--- src/rtl/intr_ctrl_pkg.sv ---
// Shared constants, FSM state type and vector helper for the interrupt controller.
package intr_ctrl_pkg;

  localparam int unsigned IRQ_ADDR_W = 10;
  localparam logic [IRQ_ADDR_W-1:0] IRQ_VEC_BASE = 10'h3F0;
  localparam int unsigned IRQ_VEC_STEP = 4;

  typedef enum logic [1:0] {
    IDLE    = 2'd0,
    REQ     = 2'd1,
    SERVICE = 2'd2
  } state_t;

  // Handler address before truncation to the PC width; the caller keeps the low bits,
  // which makes the vector arithmetic wrap modulo 2^ADDR_W.
  function automatic logic [31:0] vec_calc(input logic [31:0] base,
                                           input int unsigned step,
                                           input logic [2:0] idx);
    return base + 32'(idx) * step;
  endfunction

endpackage

--- src/rtl/intr_ctrl_if.sv ---
// CPU-side bundle of the interrupt controller: raw lines, mask write, handshake and status.
interface intr_ctrl_if #(
  parameter int unsigned NIRQ   = 2,
  parameter int unsigned ADDR_W = 10
);
  logic [NIRQ-1:0]   irq_raw;
  logic              en_we;
  logic [NIRQ-1:0]   en_din;
  logic              ack;
  logic              iret;
  logic              irq;
  logic [ADDR_W-1:0] irq_vec;
  logic [2:0]        irq_id;
  logic [NIRQ-1:0]   pending;
  logic [NIRQ-1:0]   enable;
  logic              busy;

  // CPU / system side
  modport master (
    output irq_raw, en_we, en_din, ack, iret,
    input  irq, irq_vec, irq_id, pending, enable, busy
  );

  // Controller side
  modport slave (
    input  irq_raw, en_we, en_din, ack, iret,
    output irq, irq_vec, irq_id, pending, enable, busy
  );
endinterface

--- src/rtl/intr_ctrl_irq_sync_edge.sv ---
// Two-flop synchroniser for one raw interrupt line plus a history flop for rising-edge detect.
module irq_sync_edge (
  input  logic clk,
  input  logic reset,
  input  logic raw,
  output logic rise
);
  logic s1, s2, s3;

  // Synchroniser chain and history flop, cleared by reset
  always_ff @(posedge clk or posedge reset) begin
    if (reset) begin
      s1 <= 1'b0;
      s2 <= 1'b0;
      s3 <= 1'b0;
    end else begin
      s1 <= raw;
      s2 <= s1;
      s3 <= s2;
    end
  end

  assign rise = s2 & ~s3;
endmodule

--- src/rtl/intr_ctrl.sv ---
// Interrupt controller: latches synchronised rising edges as pending, masks them,
// picks the lowest-index candidate and runs a non-nesting IDLE/REQ/SERVICE handshake.
module intr_ctrl
  import intr_ctrl_pkg::*;
#(
  parameter int unsigned        NIRQ     = 2,
  parameter int unsigned        ADDR_W   = IRQ_ADDR_W,
  parameter logic [ADDR_W-1:0]  VEC_BASE = ADDR_W'(IRQ_VEC_BASE),
  parameter int unsigned        VEC_STEP = IRQ_VEC_STEP
) (
  input logic       clk,
  input logic       reset,
  intr_ctrl_if.slave bus
);
  state_t state, state_n;

  logic [NIRQ-1:0]   rises;
  logic [NIRQ-1:0]   pending_r, enable_r, cand, clr;
  logic              win_found;
  logic [2:0]        winner;
  logic [ADDR_W-1:0] win_vec;
  logic              irq_r, irq_n, busy_r, busy_n, take;
  logic [2:0]        id_r, id_n;
  logic [ADDR_W-1:0] vec_r, vec_n;

  for (genvar g = 0; g < NIRQ; g++) begin : g_sync
    irq_sync_edge u_sync (
      .clk   (clk),
      .reset (reset),
      .raw   (bus.irq_raw[g]),
      .rise  (rises[g])
    );
  end

  // Fixed priority: lowest pending-and-enabled index wins
  always_comb begin
    cand      = pending_r & enable_r;
    win_found = 1'b0;
    winner    = '0;
    for (int unsigned i = 0; i < NIRQ; i++) begin
      if (cand[i] && !win_found) begin
        win_found = 1'b1;
        winner    = 3'(i);
      end
    end
    win_vec = ADDR_W'(vec_calc(32'(VEC_BASE), VEC_STEP, winner));
  end

  // Next-state and registered-output logic; REQ holds id/vec frozen until ack
  always_comb begin
    state_n = state;
    irq_n   = irq_r;
    id_n    = id_r;
    vec_n   = vec_r;
    busy_n  = busy_r;
    take    = 1'b0;
    unique case (state)
      IDLE: begin
        if (win_found) begin
          state_n = REQ;
          irq_n   = 1'b1;
          id_n    = winner;
          vec_n   = win_vec;
        end
      end
      REQ: begin
        if (bus.ack) begin
          state_n = SERVICE;
          irq_n   = 1'b0;
          busy_n  = 1'b1;
          take    = 1'b1;
        end
      end
      SERVICE: begin
        if (bus.iret) begin
          state_n = IDLE;
          busy_n  = 1'b0;
        end
      end
      default: state_n = IDLE;
    endcase
  end

  // Ack clears the serviced bit; a coincident new edge on that line re-sets it
  assign clr = take ? (NIRQ'(1) << id_r) : '0;

  // State, handshake outputs, pending and enable registers
  always_ff @(posedge clk or posedge reset) begin
    if (reset) begin
      state     <= IDLE;
      irq_r     <= 1'b0;
      id_r      <= '0;
      vec_r     <= '0;
      busy_r    <= 1'b0;
      pending_r <= '0;
      enable_r  <= '0;
    end else begin
      state     <= state_n;
      irq_r     <= irq_n;
      id_r      <= id_n;
      vec_r     <= vec_n;
      busy_r    <= busy_n;
      pending_r <= (pending_r & ~clr) | rises;
      if (bus.en_we) enable_r <= bus.en_din;
    end
  end

  assign bus.irq     = irq_r;
  assign bus.irq_id  = id_r;
  assign bus.irq_vec = vec_r;
  assign bus.busy    = busy_r;
  assign bus.pending = pending_r;
  assign bus.enable  = enable_r;
endmodule

--- src/flat_wrapper.sv ---
// flat-port wrapper written by rule: the top's interface ports become plain ports
module intr_ctrl_flat import intr_ctrl_pkg::*;
#(
  parameter int unsigned        NIRQ     = 2,
  parameter int unsigned        ADDR_W   = IRQ_ADDR_W,
  parameter logic [ADDR_W-1:0]  VEC_BASE = ADDR_W'(IRQ_VEC_BASE),
  parameter int unsigned        VEC_STEP = IRQ_VEC_STEP
)
  (clk, reset, bus_irq_raw, bus_en_we, bus_en_din, bus_ack, bus_iret, bus_irq, bus_irq_vec, bus_irq_id, bus_pending, bus_enable, bus_busy);
  intr_ctrl_if #(.NIRQ(NIRQ), .ADDR_W(ADDR_W)) bus_i ();
  input logic clk;
  input logic reset;
  input wire logic [$bits(bus_i.irq_raw)-1:0] bus_irq_raw;
  input wire logic [$bits(bus_i.en_we)-1:0] bus_en_we;
  input wire logic [$bits(bus_i.en_din)-1:0] bus_en_din;
  input wire logic [$bits(bus_i.ack)-1:0] bus_ack;
  input wire logic [$bits(bus_i.iret)-1:0] bus_iret;
  output wire logic [$bits(bus_i.irq)-1:0] bus_irq;
  output wire logic [$bits(bus_i.irq_vec)-1:0] bus_irq_vec;
  output wire logic [$bits(bus_i.irq_id)-1:0] bus_irq_id;
  output wire logic [$bits(bus_i.pending)-1:0] bus_pending;
  output wire logic [$bits(bus_i.enable)-1:0] bus_enable;
  output wire logic [$bits(bus_i.busy)-1:0] bus_busy;
  assign bus_i.irq_raw = bus_irq_raw;
  assign bus_i.en_we = bus_en_we;
  assign bus_i.en_din = bus_en_din;
  assign bus_i.ack = bus_ack;
  assign bus_i.iret = bus_iret;
  assign bus_irq = bus_i.irq;
  assign bus_irq_vec = bus_i.irq_vec;
  assign bus_irq_id = bus_i.irq_id;
  assign bus_pending = bus_i.pending;
  assign bus_enable = bus_i.enable;
  assign bus_busy = bus_i.busy;
  intr_ctrl #(.NIRQ(NIRQ), .ADDR_W(ADDR_W), .VEC_BASE(VEC_BASE), .VEC_STEP(VEC_STEP)) u_core (.clk(clk), .reset(reset), .bus(bus_i));
endmodule
--- config.mk ---
export PLATFORM = ihp-sg13g2
export DESIGN_NAME = intr_ctrl_flat
export DESIGN_NICKNAME = d
export VERILOG_FILES = /design/src/rtl/intr_ctrl_pkg.sv /design/src/rtl/intr_ctrl_if.sv /design/src/rtl/intr_ctrl_irq_sync_edge.sv /design/src/rtl/intr_ctrl.sv /design/src/flat_wrapper.sv
export SDC_FILE = /design/constraint.sdc
export NUM_CORES = 1
export LEC_CHECK = 0
export ABC_CLOCK_PERIOD_IN_PS = 800
export BUFFER_PORTS_ARGS = -buffer_cell sg13g2_buf_2
export CAP_MARGIN = 5
export CORE_AREA = 35 35 98 101
export CTS_BUF_LIST = sg13g2_buf_4 sg13g2_buf_8
export DETAILED_ROUTE_END_ITERATION = 7
export DIE_AREA = 0 0 133 136
export PLACE_DENSITY = 0.57
export SLEW_MARGIN = 20
export SYNTH_ARGS = -nofsm -noshare
export SYNTH_HDL_FRONTEND = slang
export SYNTH_HIERARCHICAL = 1
export SYNTH_SLANG_ARGS = --single-unit
--- constraint.sdc ---
create_clock -name clk -period 0.8 [get_ports clk]
set_input_delay 0.04 -clock clk [delete_from_list [all_inputs] [get_ports clk]]
set_output_delay 0.04 -clock clk [all_outputs]
set_load 0.05 [all_outputs]
# After elaboration in Yosys (flattened, before gate mapping)
# Index checks and enable logic that the tools add are counted.
# Widths: inputs -> output; s select.
# totals
regBits	27
output_inout_bits	19
elab_cells	53
# classes
addsub	1
n_eq_ne	5
shift	1
mux	16
bitwise_logic	8
n_reduce_logical	9
# ops
operator	n
$add 10x3->10 const A	1
$mux 1	9
$reduce_and 3->1	3
$mux 2	4
$pmux 2 s3	1
$and 2x2->2	2
$ne 2x2->1 const B	2
$pmux 1 s2	2
$reduce_bool 2->1	2
$shl 1x3->2 const A	1
$and 1x1->1	2
$eq 2x1->1 const B	1
$eq 2x2->1 const B	1
$logic_not 2->1	1
$ne 2x1->1 const B	1
$not 1->1	2
$not 2->2	1
$or 2x2->2	1
$reduce_and 2->1	1
$logic_and 1x1->1	1
$logic_not 1->1	1

# Logic depth before layout (Yosys ltp)
# Gate-level depths: netlist of the first run.
# depth
ltp_word	7
depth_mapped	3
mapped_depth_nobuf	3

# Hierarchy
# The synthesis of the first run kept the hierarchy.
# modules_own_cells
module	instances	cells_per_inst	area_each_um2
intr_ctrl	1	48	827.3
irq_sync_edge	2	5	165.1

# Worst setup path before layout of the first run
# No wires, ideal clock.
# synth_path
kind	register -> register
startpoint	register u_core.pending_r[0] (netlist: u_core/bus.pending[0])
endpoint	register u_core.state[0]
setup_ps	116
arrival_time_ps	624
required_time_ps	684
path_slack_ps	61
stages_incl_launch_ff	4
path_buffers	0
synth_period_minus_slack_ps	739
cell_sequence	dfrbpq_1 a22oi_1 nor2b_1 or2_1
# synth_via
elab_chain_len	7
# synth_rtl
element	line_no	text
start: declaration	intr_ctrl.sv:18	logic [NIRQ-1:0] pending_r, enable_r, cand, clr;
start signal: assignment	intr_ctrl.sv:103	pending_r <= (pending_r & ~clr) | rises;
$and 2x2->2 *	intr_ctrl.sv:37	cand = pending_r & enable_r;
$mux 1 *	intr_ctrl.sv:41	if (cand[i] && !win_found) begin
$logic_not 1->1	intr_ctrl.sv:41	
$logic_and 1x1->1	intr_ctrl.sv:41	
$mux 1 *	intr_ctrl.sv:41	
$ne 2x1->1 (no line) *	n/a	
$reduce_and 3->1 (no line) *	n/a	
end signal: assignment	intr_ctrl.sv:98	state <= state_n;
end: declaration	intr_ctrl.sv:15	state_t state, state_n;
# Every way passes the cells marked *; elsewhere a longest branch is shown, timed or not.
# A chain may end at the register's enable or synchronous reset.

# Final worst setup path of the first run
# layout_path
startpoint	register u_core.state[1]
endpoint	register u_core.pending_r[0] (netlist: u_core/bus.pending[0])
# layout_via
elab_chain_len	6
# layout_rtl
element	line_no	text
$eq 2x1->1	intr_ctrl.sv:57	unique case (state)
$mux 1	intr_ctrl.sv:57	
$mux 2	intr_ctrl.sv:85	assign clr = take ? (NIRQ'(1) << id_r) : '0;
$not 2->2	intr_ctrl.sv:103	
$and 2x2->2	intr_ctrl.sv:103	
$or 2x2->2	intr_ctrl.sv:103	
# Every way passes these cells.

==> impl_metrics.json, run 1 <==
{
  "cp_slowest_cell": "dfrbpq_1",
  "vdd_drop_max_v": 0.004975,
  "path_cells": "nand3b_1 -> o21ai_1 -> nand2b_1",
  "rsz0062_at_grt": "no",
  "fin_nets": 92,
  "place_hpwl_um": 2064,
  "drive_gt1_share_pct": 38.27,
  "crit_path_max_fanout": 5,
  "num_antenna_cells": 0,
  "hold_class": "in -> reg",
  "ant_nets": 0,
  "powerDensity_nw_per_um2": 1711,
  "slew_headroom_pct": 93.43,
  "start_util_pct": 30.44,
  "setup_violations": 0,
  "seq_area_um2": 783.8,
  "endpoint_kind": "flip-flop",
  "cts_buffer_depth": 2,
  "numPortBuffers": 22,
  "wire_per_inst_um": 30.17,
  "drv_fanout": 0,
  "postCtsSetupRepairBufs": 0,
  "grt_pass1_wl_um": 3398,
  "dieArea_um2": 18090,
  "routed_wl_um": 2444,
  "ys_warn_count": 6,
  "drc": 0,
  "firstDrtPassIters": 3,
  "synth.largest_area_cell": "dfrbpq_1",
  "worst_setup_path_start_kind": "flip-flop",
  "cts-buffers-inserted": 5,
  "grtUsageTotal_pct": 1.948,
  "grt_antenna_before_repair": 0,
  "timing.rr.end": "u_core/bus.pending[0]$_DFF_PP0_",
  "fill_cells": 247,
  "rrSetupSlack_ns": 0.07,
  "ys_seq_elements": 16,
  "p_leak_nw": 156.1,
  "fp.dieH_um": 136,
  "grt_max_degree": 9,
  "cpPeakStageDelay_ns": 0.21,
  "avgSynthCellArea_um2": 19.96,
  "multi_input_area_um2": 254.0,
  "final_cells": 81,
  "ys_seq_area_share_pct": 67.72,
  "reg2reg_from": "u_core/state[1]$_DFFE_PP0P_",
  "max-cap-violations": 0,
  "hold_violations": 0,
  "clock_latency_ns": 0.18,
  "dpl.cell_count": 74,
  "htreeDepth": 2,
  "synthDominantCellAreaShare_pct": 67.72,
  "area_growth_pct": 22.73,
  "status": "complete, no violations",
  "synth_area_um2": 1158,
  "rows": 16,
  "fmax_ghz": 1.367,
  "avgViaCountPerCell": 5.012,
  "required_ns": 0.86,
  "hold_end": "u_core/bus.enable[1]$_DFFE_PP0P_",
  "via_count": 406,
  "cts_tree": "done",
  "cts-root-buf": "buf_4",
  "clock-sinks": 16,
  "p_total_w": 0.002431,
  "die_w_um": 133,
  "post_synth_main_area_contributors": "dfrbpq_1 (68%), buf_1 (6.9%), mux2_1 (3.1%)",
  "worstMarginPinSlew_ns": 0.1649,
  "synthDistinctLibCells": 19,
  "worstPathArrival_ns": 0.79,
  "place.gp.congestion": 0.5111,
  "path_clk_slew_ns": 0.03,
  "clock_skew_ns": 0.00009036,
  "final.min_clock_period_ns": 0.7315,
  "grt_pass1_vias": 466,
  "tns_ns": 0,
  "n_tap_cell": 0,
  "drtIter0Drc": 6,
  "path_class": "reg -> reg",
  "hp-start": "bus_en_din[1]",
  "netlist_instances": 58,
  "ios": 28,
  "design_area_um2": 1421,
  "drv_slew": 0,
  "overflow": 0,
  "core-area_um2": 3803,
  "timing.final.crit_share_pct": 91.44,
  "holdPathStages": 2,
  "placed_cell_area_um2": 1315,
  "reg2reg_depth": 3
}
how the worst max path moves through the flow:
stage                                    startpoint                               to  slack [ns]  cells after the start
floorplan           u_core/bus.pending[0]$_DFF_PP0_      u_core/state[0]$_DFFE_PP0P_        0.06                      3
global route            u_core/state[0]$_DFFE_PP0P_  u_core/bus.pending[0]$_DFF_PP0_        0.02                      3
global placement        u_core/state[1]$_DFFE_PP0P_  u_core/bus.pending[0]$_DFF_PP0_        0.10                      3
finish                  u_core/state[1]$_DFFE_PP0P_  u_core/bus.pending[0]$_DFF_PP0_        0.07                      3
CTS                     u_core/state[0]$_DFFE_PP0P_  u_core/bus.pending[0]$_DFF_PP0_        0.06                      3
detailed placement      u_core/state[0]$_DFFE_PP0P_  u_core/bus.pending[0]$_DFF_PP0_        0.07                      3
cell type report:
class	count	share of cell area [%]
Timing Repair Buffer	25	16.99
Multi-Input combinational cell	24	17.88
Inverter	6	2.299
Tie cell	5	2.554
Clock buffer	5	5.109
Sequential cell	16	55.17
critical path: cells and delay by family (launching register included):
kind / cells / cell delay [ns]
AOI/OAI and AO/OA: 1 / 0.13
DFF: 1 / 0.21
and+or+nand+nor: 2 / 0.27
power by group:
part	switching [W]	total (W)	internal (W)
clock network	0.000171	0.000400	0.000228
registers	0.000103	0.00140	0.00130
logic	0.000426	0.000633	0.000207
state kept, by name (all words and copies together) (netlist names):
register,count
u_core/bus.pending,2
u_core/g_sync.u_sync/s2,2
u_core/g_sync.u_sync/s3,2
u_core/g_sync.u_sync/s1,2
u_core/bus.enable,2
u_core/bus.irq_vec,2
u_core/bus.busy,1
u_core/bus.irq,1
u_core/state,2
cell usage in the layout, fill, tap and decap left out:
| cell | n |
|---|---|
| dfrbpq_1 | 16 |
| tielo | 5 |
| nand2b_1 | 2 |
| nor2b_2 | 2 |
| nand3b_1 | 1 |
| nor2b_1 | 1 |
| dlygate4sd3_1 | 2 |
| nand3_1 | 2 |
| and2_1 | 1 |
| a22oi_1 | 2 |
| buf_2 | 23 |
| a21oi_1 | 1 |
| nor2_2 | 1 |
| buf_4 | 5 |
| mux2_1 | 2 |
| nor3_1 | 1 |
| nand2_1 | 1 |
| inv_1 | 6 |
| or2_1 | 2 |
| o21ai_1 | 4 |
| a21o_1 | 1 |
stage by stage:
stage	hold WS [ns]	utilization (%)	setup WS, ns
2_1_floorplan	0.07223	-	0.06057
4_1_cts	0.04315	37.36	0.06210
5_1_grt	0.03948	37.36	0.02396
6_report	0.04815	37.36	0.06847
3_3_place_gp	0.1314	34.59	0.1032
3_5_place_dp	0.1314	34.59	0.06794
repair_timing:
action / in CTS / in global routing
hold buffers: 2 / 0
resized for setup: 0 / 0
hold endpoints to repair: 2 / 0
cell families after synthesis:
| family | Yosys count | share of synthesized area, % |
|---|---|---|
| other | 1 | 0.6270 |
| muxes | 2 | 3.135 |
| DFF | 16 | 67.72 |
| and+or+nand+nor | 14 | 11.91 |
| buffers and inverters | 17 | 9.719 |
| AOI/OAI and AO/OA | 8 | 6.890 |
per-layer routing:
metal | wire length (um) | vias up | part of all wire (%) | GRT usage, %
Metal5 | 0 | - | 0 | 0
Metal3 | 1179 | 2 | 48 | 3.440
Metal1 | - | 231 | - | -
Metal2 | 1261 | 173 | 52 | 4.462
Metal4 | 3 | 0 | 0.12 | 0
cell usage after synthesis:
master,instances
nor2_2,1
a21oi_1,1
or2_1,2
dfrbpq_1,16
o21ai_1,4
a22oi_1,2
mux2_1,2
nor2b_2,2
nor3_1,1
inv_1,6
nand3_1,2
nor2b_1,1
nand2_1,1
tielo,1
nand2b_1,2
nand3b_1,1
a21o_1,1
and2_1,1
buf_1,11
Power figures use the tool's default switching activity.
==> inputs of run 2 (changes only) <==
Settings changed: ABC_AREA set to 1, ABC_CLOCK_PERIOD_IN_PS 800 to 900, MAX_ROUTING_LAYER set to Metal4, PLACE_DENSITY 0.57 to 0.59.
Clock period 0.8 ns to 0.9 ns, I/O delays scaled along.
==> run 2 against run 1 <==
  * Power shrank 10%
  * Synthesized cell count grew 19%
  * First-iteration DRC count is the same
  * Cell count grew 14%
  * Sequential power shrank 12%
  * Via count grew 7.1%
  * Worst hold slack gained 0.0046 ns
  * Fmax grew 12%
  * Cell area grew 3.7%
  * Die area is the same
  * Critical path depth grew 2
  * Setup slack gained 0.18 ns
  * Largest power group unchanged
==> impl_metrics.json, run 2 <==
{
  "netlist_instances": 69,
  "path_clk_slew_ns": 0.04,
  "place.gp.congestion": 0.5799,
  "fill_cells": 247,
  "max-cap-violations": 0,
  "p_leak_nw": 152.9,
  "synth-xor-area-share_pct": 0,
  "clock_skew_ns": 0.001672,
  "synth_area_um2": 1210,
  "drv_fanout": 0,
  "start_util_pct": 31.82,
  "fin_nets": 103,
  "synthDistinctLibCells": 17,
  "cts-resized-gates": 0,
  "tns_ns": 0,
  "synth.most_common_cell": "dfrbpq_1",
  "grt_pass1_vias": 444,
  "required_ns": 0.97,
  "metal4_length_um": 11,
  "cts_buffer_depth": 2,
  "drc": 0,
  "via_count": 435,
  "final.min_clock_period_ns": 0.6503,
  "grt_max_degree": 8,
  "endpoint_kind": "flip-flop",
  "rows": 16,
  "wire_per_inst_um": 26.49,
  "hold_violations": 0,
  "ys_seq_area_share_pct": 64.77,
  "yosys-mux-area-fraction_pct": 2.999,
  "routed-wl-metal3_um": 1018,
  "overflow": 0,
  "core-area_um2": 3803,
  "vdd_drop_max_v": 0.01353,
  "grt_pass1_wl_um": 3369,
  "ys_top_cells_by_count": "dfrbpq_1 (16), nand2_1 (12), buf_1 (11)",
  "synthSimpleGateAreaFrac_pct": 17.39,
  "ys_warn_count": 6,
  "worstMarginPinSlew_ns": 0.1585,
  "synth_comb_area_leader": "simple AND/OR/NAND/NOR gates",
  "dieArea_um2": 18090,
  "firstDrtPassIters": 2,
  "powerDensity_nw_per_um2": 1480,
  "die_w_um": 133,
  "synth.largest_area_cell": "dfrbpq_1",
  "grt_antenna_before_repair": 0,
  "rsz0062_at_grt": "no",
  "routed_wl_um": 2437,
  "cts_tree": "done",
  "clock_latency_ns": 0.18,
  "synthDominantCellAreaShare_pct": 64.77,
  "synthFlopType": "dfrbpq_1",
  "avgSynthCellArea_um2": 17.54,
  "area_growth_pct": 21.74,
  "fmax_ghz": 1.538,
  "layout_common_cells": "buf_2 (23), dfrbpq_1 (16), nand2_1 (12), inv_1 (9)",
  "timing.final.crit_share_pct": 72.25,
  "n_tap_cell": 0,
  "place_hpwl_um": 2090,
  "slew_headroom_pct": 93.68,
  "clock-sinks": 16,
  "numPortBuffers": 22,
  "layout_commonest_cell": "buf_2",
  "ios": 28,
  "dp_slack_ns": 0.2605,
  "fp.dieH_um": 136,
  "cts-buffers-inserted": 5,
  "cts-root-buf": "buf_4",
  "post_synth_main_area_contributors": "dfrbpq_1 (65%), nand2_1 (7.2%), buf_1 (6.6%)",
  "status": "complete, no violations",
  "setup_violations": 0,
  "ant_nets": 0,
  "hold_class": "in -> reg",
  "htreeDepth": 2,
  "worst_setup_path_start_kind": "flip-flop",
  "synth_compound_area_share_pct": 1.499,
  "drive_gt1_share_pct": 38.04,
  "avgViaCountPerCell": 4.728,
  "worstPathArrival_ns": 0.72,
  "crit_path_max_fanout": 4,
  "ys_seq_elements": 16,
  "path_class": "reg -> reg",
  "wl_metal2_um": 1407,
  "setup_slack_ns": 0.2497,
  "num_antenna_cells": 0,
  "drtIter0Drc": 6,
  "grtUsageTotal_pct": 2.653,
  "drv_slew": 0
}
-- run 2: cell families (layout without fill, tap and decap cells) --
family,after synthesis,in the layout
simple gates,25,25
mux,2,2
flops,16,16
other cells,1,5
buf+inv,23,42
compound gates,2,2
-- run 2: area by class of cell --
class	count	area (um2)	area share (%)
sequential	16	783.8	53.20
multi-input combinational	29	264.9	17.98
timing repair buffer	25	241.3	16.38
inverter	12	74.39	5.049
clock buffer	5	72.58	4.926
tie	5	36.29	2.463
-- run 2: what timing repair did --
action / 4_1_cts / 5_1_grt
setup buffers: 0 / 0
setup endpoints to repair: 0 / 0
hold buffers: 2 / 0
hold endpoints to repair: 2 / 0
-- run 2: path summary, 6_finish.rpt --
kind	startpoint	to	slack [ns]	depth (start not counted)
setup / recovery	u_core/state[0]$_DFFE_PP0P_	u_core/bus.pending[0]$_DFF_PP0_	0.25	5
hold / removal	bus_en_din[0]	u_core/bus.enable[0]$_DFFE_PP0P_	0.05	2
setup reg to reg	u_core/state[0]$_DFFE_PP0P_	u_core/bus.pending[0]$_DFF_PP0_	0.25	5
hold reg to reg	u_core/g_sync[0].u_sync/s1$_DFF_PP0_	u_core/g_sync[0].u_sync/s2$_DFF_PP0_	0.20	0
max in group asynchronous	reset	u_core/bus.irq_vec[2]$_DFFE_PP0P_	0.54	3
min in group asynchronous	reset	u_core/g_sync[0].u_sync/s2$_DFF_PP0_	0.12	2
-- run 2: stage by stage --
step           hold slack [ns]  instance area, um2  total power [W]  std cells  utilization [%]
4_1_cts                0.04816                1473         0.002201         92            38.74
3_5_place_dp            0.1369                1368         0.001840         85            35.97
3_3_place_gp            0.1367                1368         0.001828         85            35.97
2_1_floorplan          0.07723                1239         0.001666         73                -
5_1_grt                0.04453                1473         0.002282         92            38.74
6_report               0.05273                1473         0.002180         92            38.74
-- run 2: where the power goes --
part / total (W) / switching (W) / internal [W]
clock network: 0.000354 / 0.000151 / 0.000203
logic: 0.000598 / 0.000419 / 0.000179
registers: 0.00123 / 0.0000739 / 0.00115
-- run 2: critical path, stage by stage (launching register included) --
cell      delay [ns]
dfrbpq_1        0.22
inv_4           0.04
nor2_2          0.09
nand3_1         0.10
nand2_1         0.05
nand2_1         0.04
-- run 2: layer usage --
metal / share of wire [%] / track usage, %
Metal2: 58 / 4.843
Metal3: 42 / 3.010
Metal4: 0.45 / 0
Metal5: 0 / -
==> inputs of run 3 (changes only) <==
Settings changed: ABC_CLOCK_PERIOD_IN_PS 900 to 800.
Clock period 0.9 ns to 0.8 ns, I/O delays scaled along.
==> run 3 against run 2 <==
  * Routed wire length is 2.3% lower
  * Largest power group unchanged
  * Clock power up 11%
  * Critical path type unchanged
  * Clock skew barely moved
==> impl_metrics.json, run 3 (synthesis results as in run 2) <==
{
  "rrSetupSlack_ns": 0.15,
  "fp.dieH_um": 136,
  "tns_ns": 0,
  "core-area_um2": 3803,
  "hold_class": "in -> reg",
  "holdBufCountCts": 2,
  "numPortBuffers": 22,
  "grt_pass1_vias": 476,
  "slew_headroom_pct": 93.50,
  "required_ns": 0.87,
  "grt_pass1_wl_um": 3319,
  "place.gp.congestion": 0.5799,
  "layout_commonest_cell": "buf_2",
  "grtUsageTotal_pct": 2.653,
  "clock_skew_ns": 0.001491,
  "place_hpwl_um": 2069,
  "worst_setup_path_start_kind": "flip-flop",
  "path_class": "reg -> reg",
  "cpPeakStageDelay_ns": 0.22,
  "overflow": 0,
  "drv_slew": 0,
  "layout_common_cells": "buf_2 (23), dfrbpq_1 (16), nand2_1 (12), inv_1 (9)",
  "holdPathStages": 2,
  "rows": 16,
  "grt_max_degree": 8,
  "hold_violations": 0,
  "drc": 0,
  "worstPathArrival_ns": 0.71,
  "cts-resized-gates": 0,
  "postCtsSetupRepairBufs": 0,
  "cts_tree": "done",
  "final.min_clock_period_ns": 0.6458,
  "fill_cells": 254,
  "worstMarginPinSlew_ns": 0.1630,
  "hold_end": "u_core/bus.enable[0]$_DFFE_PP0P_",
  "timing.rr.end": "u_core/bus.pending[0]$_DFF_PP0_",
  "drv_fanout": 0,
  "clock_latency_ns": 0.18,
  "wire_per_inst_um": 25.88,
  "powerDensity_nw_per_um2": 1662,
  "status": "complete, no violations",
  "cpMostUsedCell": "nand2_1",
  "cts-root-buf": "buf_4",
  "avgViaCountPerCell": 4.739,
  "htreeDepth": 2,
  "dieArea_um2": 18090,
  "drive_gt1_share_pct": 38.04,
  "max-cap-violations": 0,
  "fin_nets": 103,
  "crit_path_max_fanout": 4,
  "drtIter0Drc": 10,
  "area_growth_pct": 21.74,
  "cp_slowest_cell": "dfrbpq_1",
  "routed_wl_um": 2381,
  "die_w_um": 133,
  "n_tap_cell": 0,
  "firstDrtPassIters": 4,
  "dp_slack_ns": 0.1588,
  "clock-sinks": 16,
  "reg2reg_from": "u_core/state[0]$_DFFE_PP0P_",
  "reg2reg_depth": 5,
  "start_util_pct": 31.82,
  "setup_slack_ns": 0.1542,
  "vdd_drop_max_v": 0.006023,
  "hp-start": "bus_en_din[0]",
  "timing.final.crit_share_pct": 80.72,
  "num_antenna_cells": 0,
  "rsz0062_at_grt": "no",
  "p_leak_nw": 151.7,
  "ant_nets": 0,
  "ios": 28,
  "setup_violations": 0,
  "fmax_ghz": 1.549,
  "cts_buffer_depth": 2,
  "endpoint_kind": "flip-flop",
  "path_clk_slew_ns": 0.03,
  "grt_antenna_before_repair": 0,
  "via_count": 436,
  "cts-buffers-inserted": 5,
  "path_cells": "inv_4 -> nor2_2 -> nand3_1 -> nand2_1 -> nand2_1"
}
## run 3: cell counts in the layout (fill, tap and decap cells not counted)
No cell type changed its count.
## run 3: through the flow
step / instance area [um2] / hold slack [ns] / util (%) / instances / power [W]
after global routing: 1473 / 0.04152 / 38.74 / 92 / 0.002556
after CTS: 1473 / 0.04356 / 38.74 / 92 / 0.002476
after floorplan: 1239 / 0.07223 / - / 73 / 0.001874
after global placement: 1368 / 0.1318 / 35.97 / 85 / 0.002056
final: 1473 / 0.05045 / 38.74 / 92 / 0.002448
after detailed placement: 1368 / 0.1318 / 35.97 / 85 / 0.002068
## run 3: final cells by class
class                   count  area, um2  area share (%)
flip-flops and latches     16      783.8           53.20
multi-input cells          29      264.9           17.98
repair buffers             25      241.3           16.38
inverters                  12      74.39           5.049
clock buffers               5      72.58           4.926
tie cells                   5      36.29           2.463
## run 3: how the worst max path moves through the flow
stage | cells past startpoint | start | slack (ns) | to
floorplan | 4 | u_core/bus.enable[1]$_DFFE_PP0P_ | 0.11 | u_core/bus.irq_vec[8]$_DFFE_PP0P_
global placement | 3 | u_core/state[1]$_DFFE_PP0P_ | 0.18 | u_core/bus.irq_vec[8]$_DFFE_PP0P_
detailed placement | 5 | u_core/state[0]$_DFFE_PP0P_ | 0.16 | u_core/bus.pending[0]$_DFF_PP0_
CTS | 5 | u_core/state[0]$_DFFE_PP0P_ | 0.15 | u_core/bus.pending[0]$_DFF_PP0_
global route | 5 | u_core/state[0]$_DFFE_PP0P_ | 0.11 | u_core/bus.pending[0]$_DFF_PP0_
finish | 5 | u_core/state[0]$_DFFE_PP0P_ | 0.15 | u_core/bus.pending[0]$_DFF_PP0_
## run 3: power by group
part	switching (W)	internal, W
Clock	0.000165	0.000228
Combinational	0.000468	0.000202
Sequential	0.0000862	0.00130
Total	0.000719	0.00173
## run 3: routing by layer
layer	track usage [%]	wire, um	share of wire [%]
Metal5	-	0	0
Metal4	0	8	0.34
Metal3	3.225	1035	43
Metal2	4.564	1337	56
## run 3: worst max-delay path: cells and delay by family (launching register included)
| kind | cells | cell delay, ns |
|---|---|---|
| buffers and inverters | 1 | 0.04 |
| DFF | 1 | 0.22 |
| and+or+nand+nor | 4 | 0.28 |
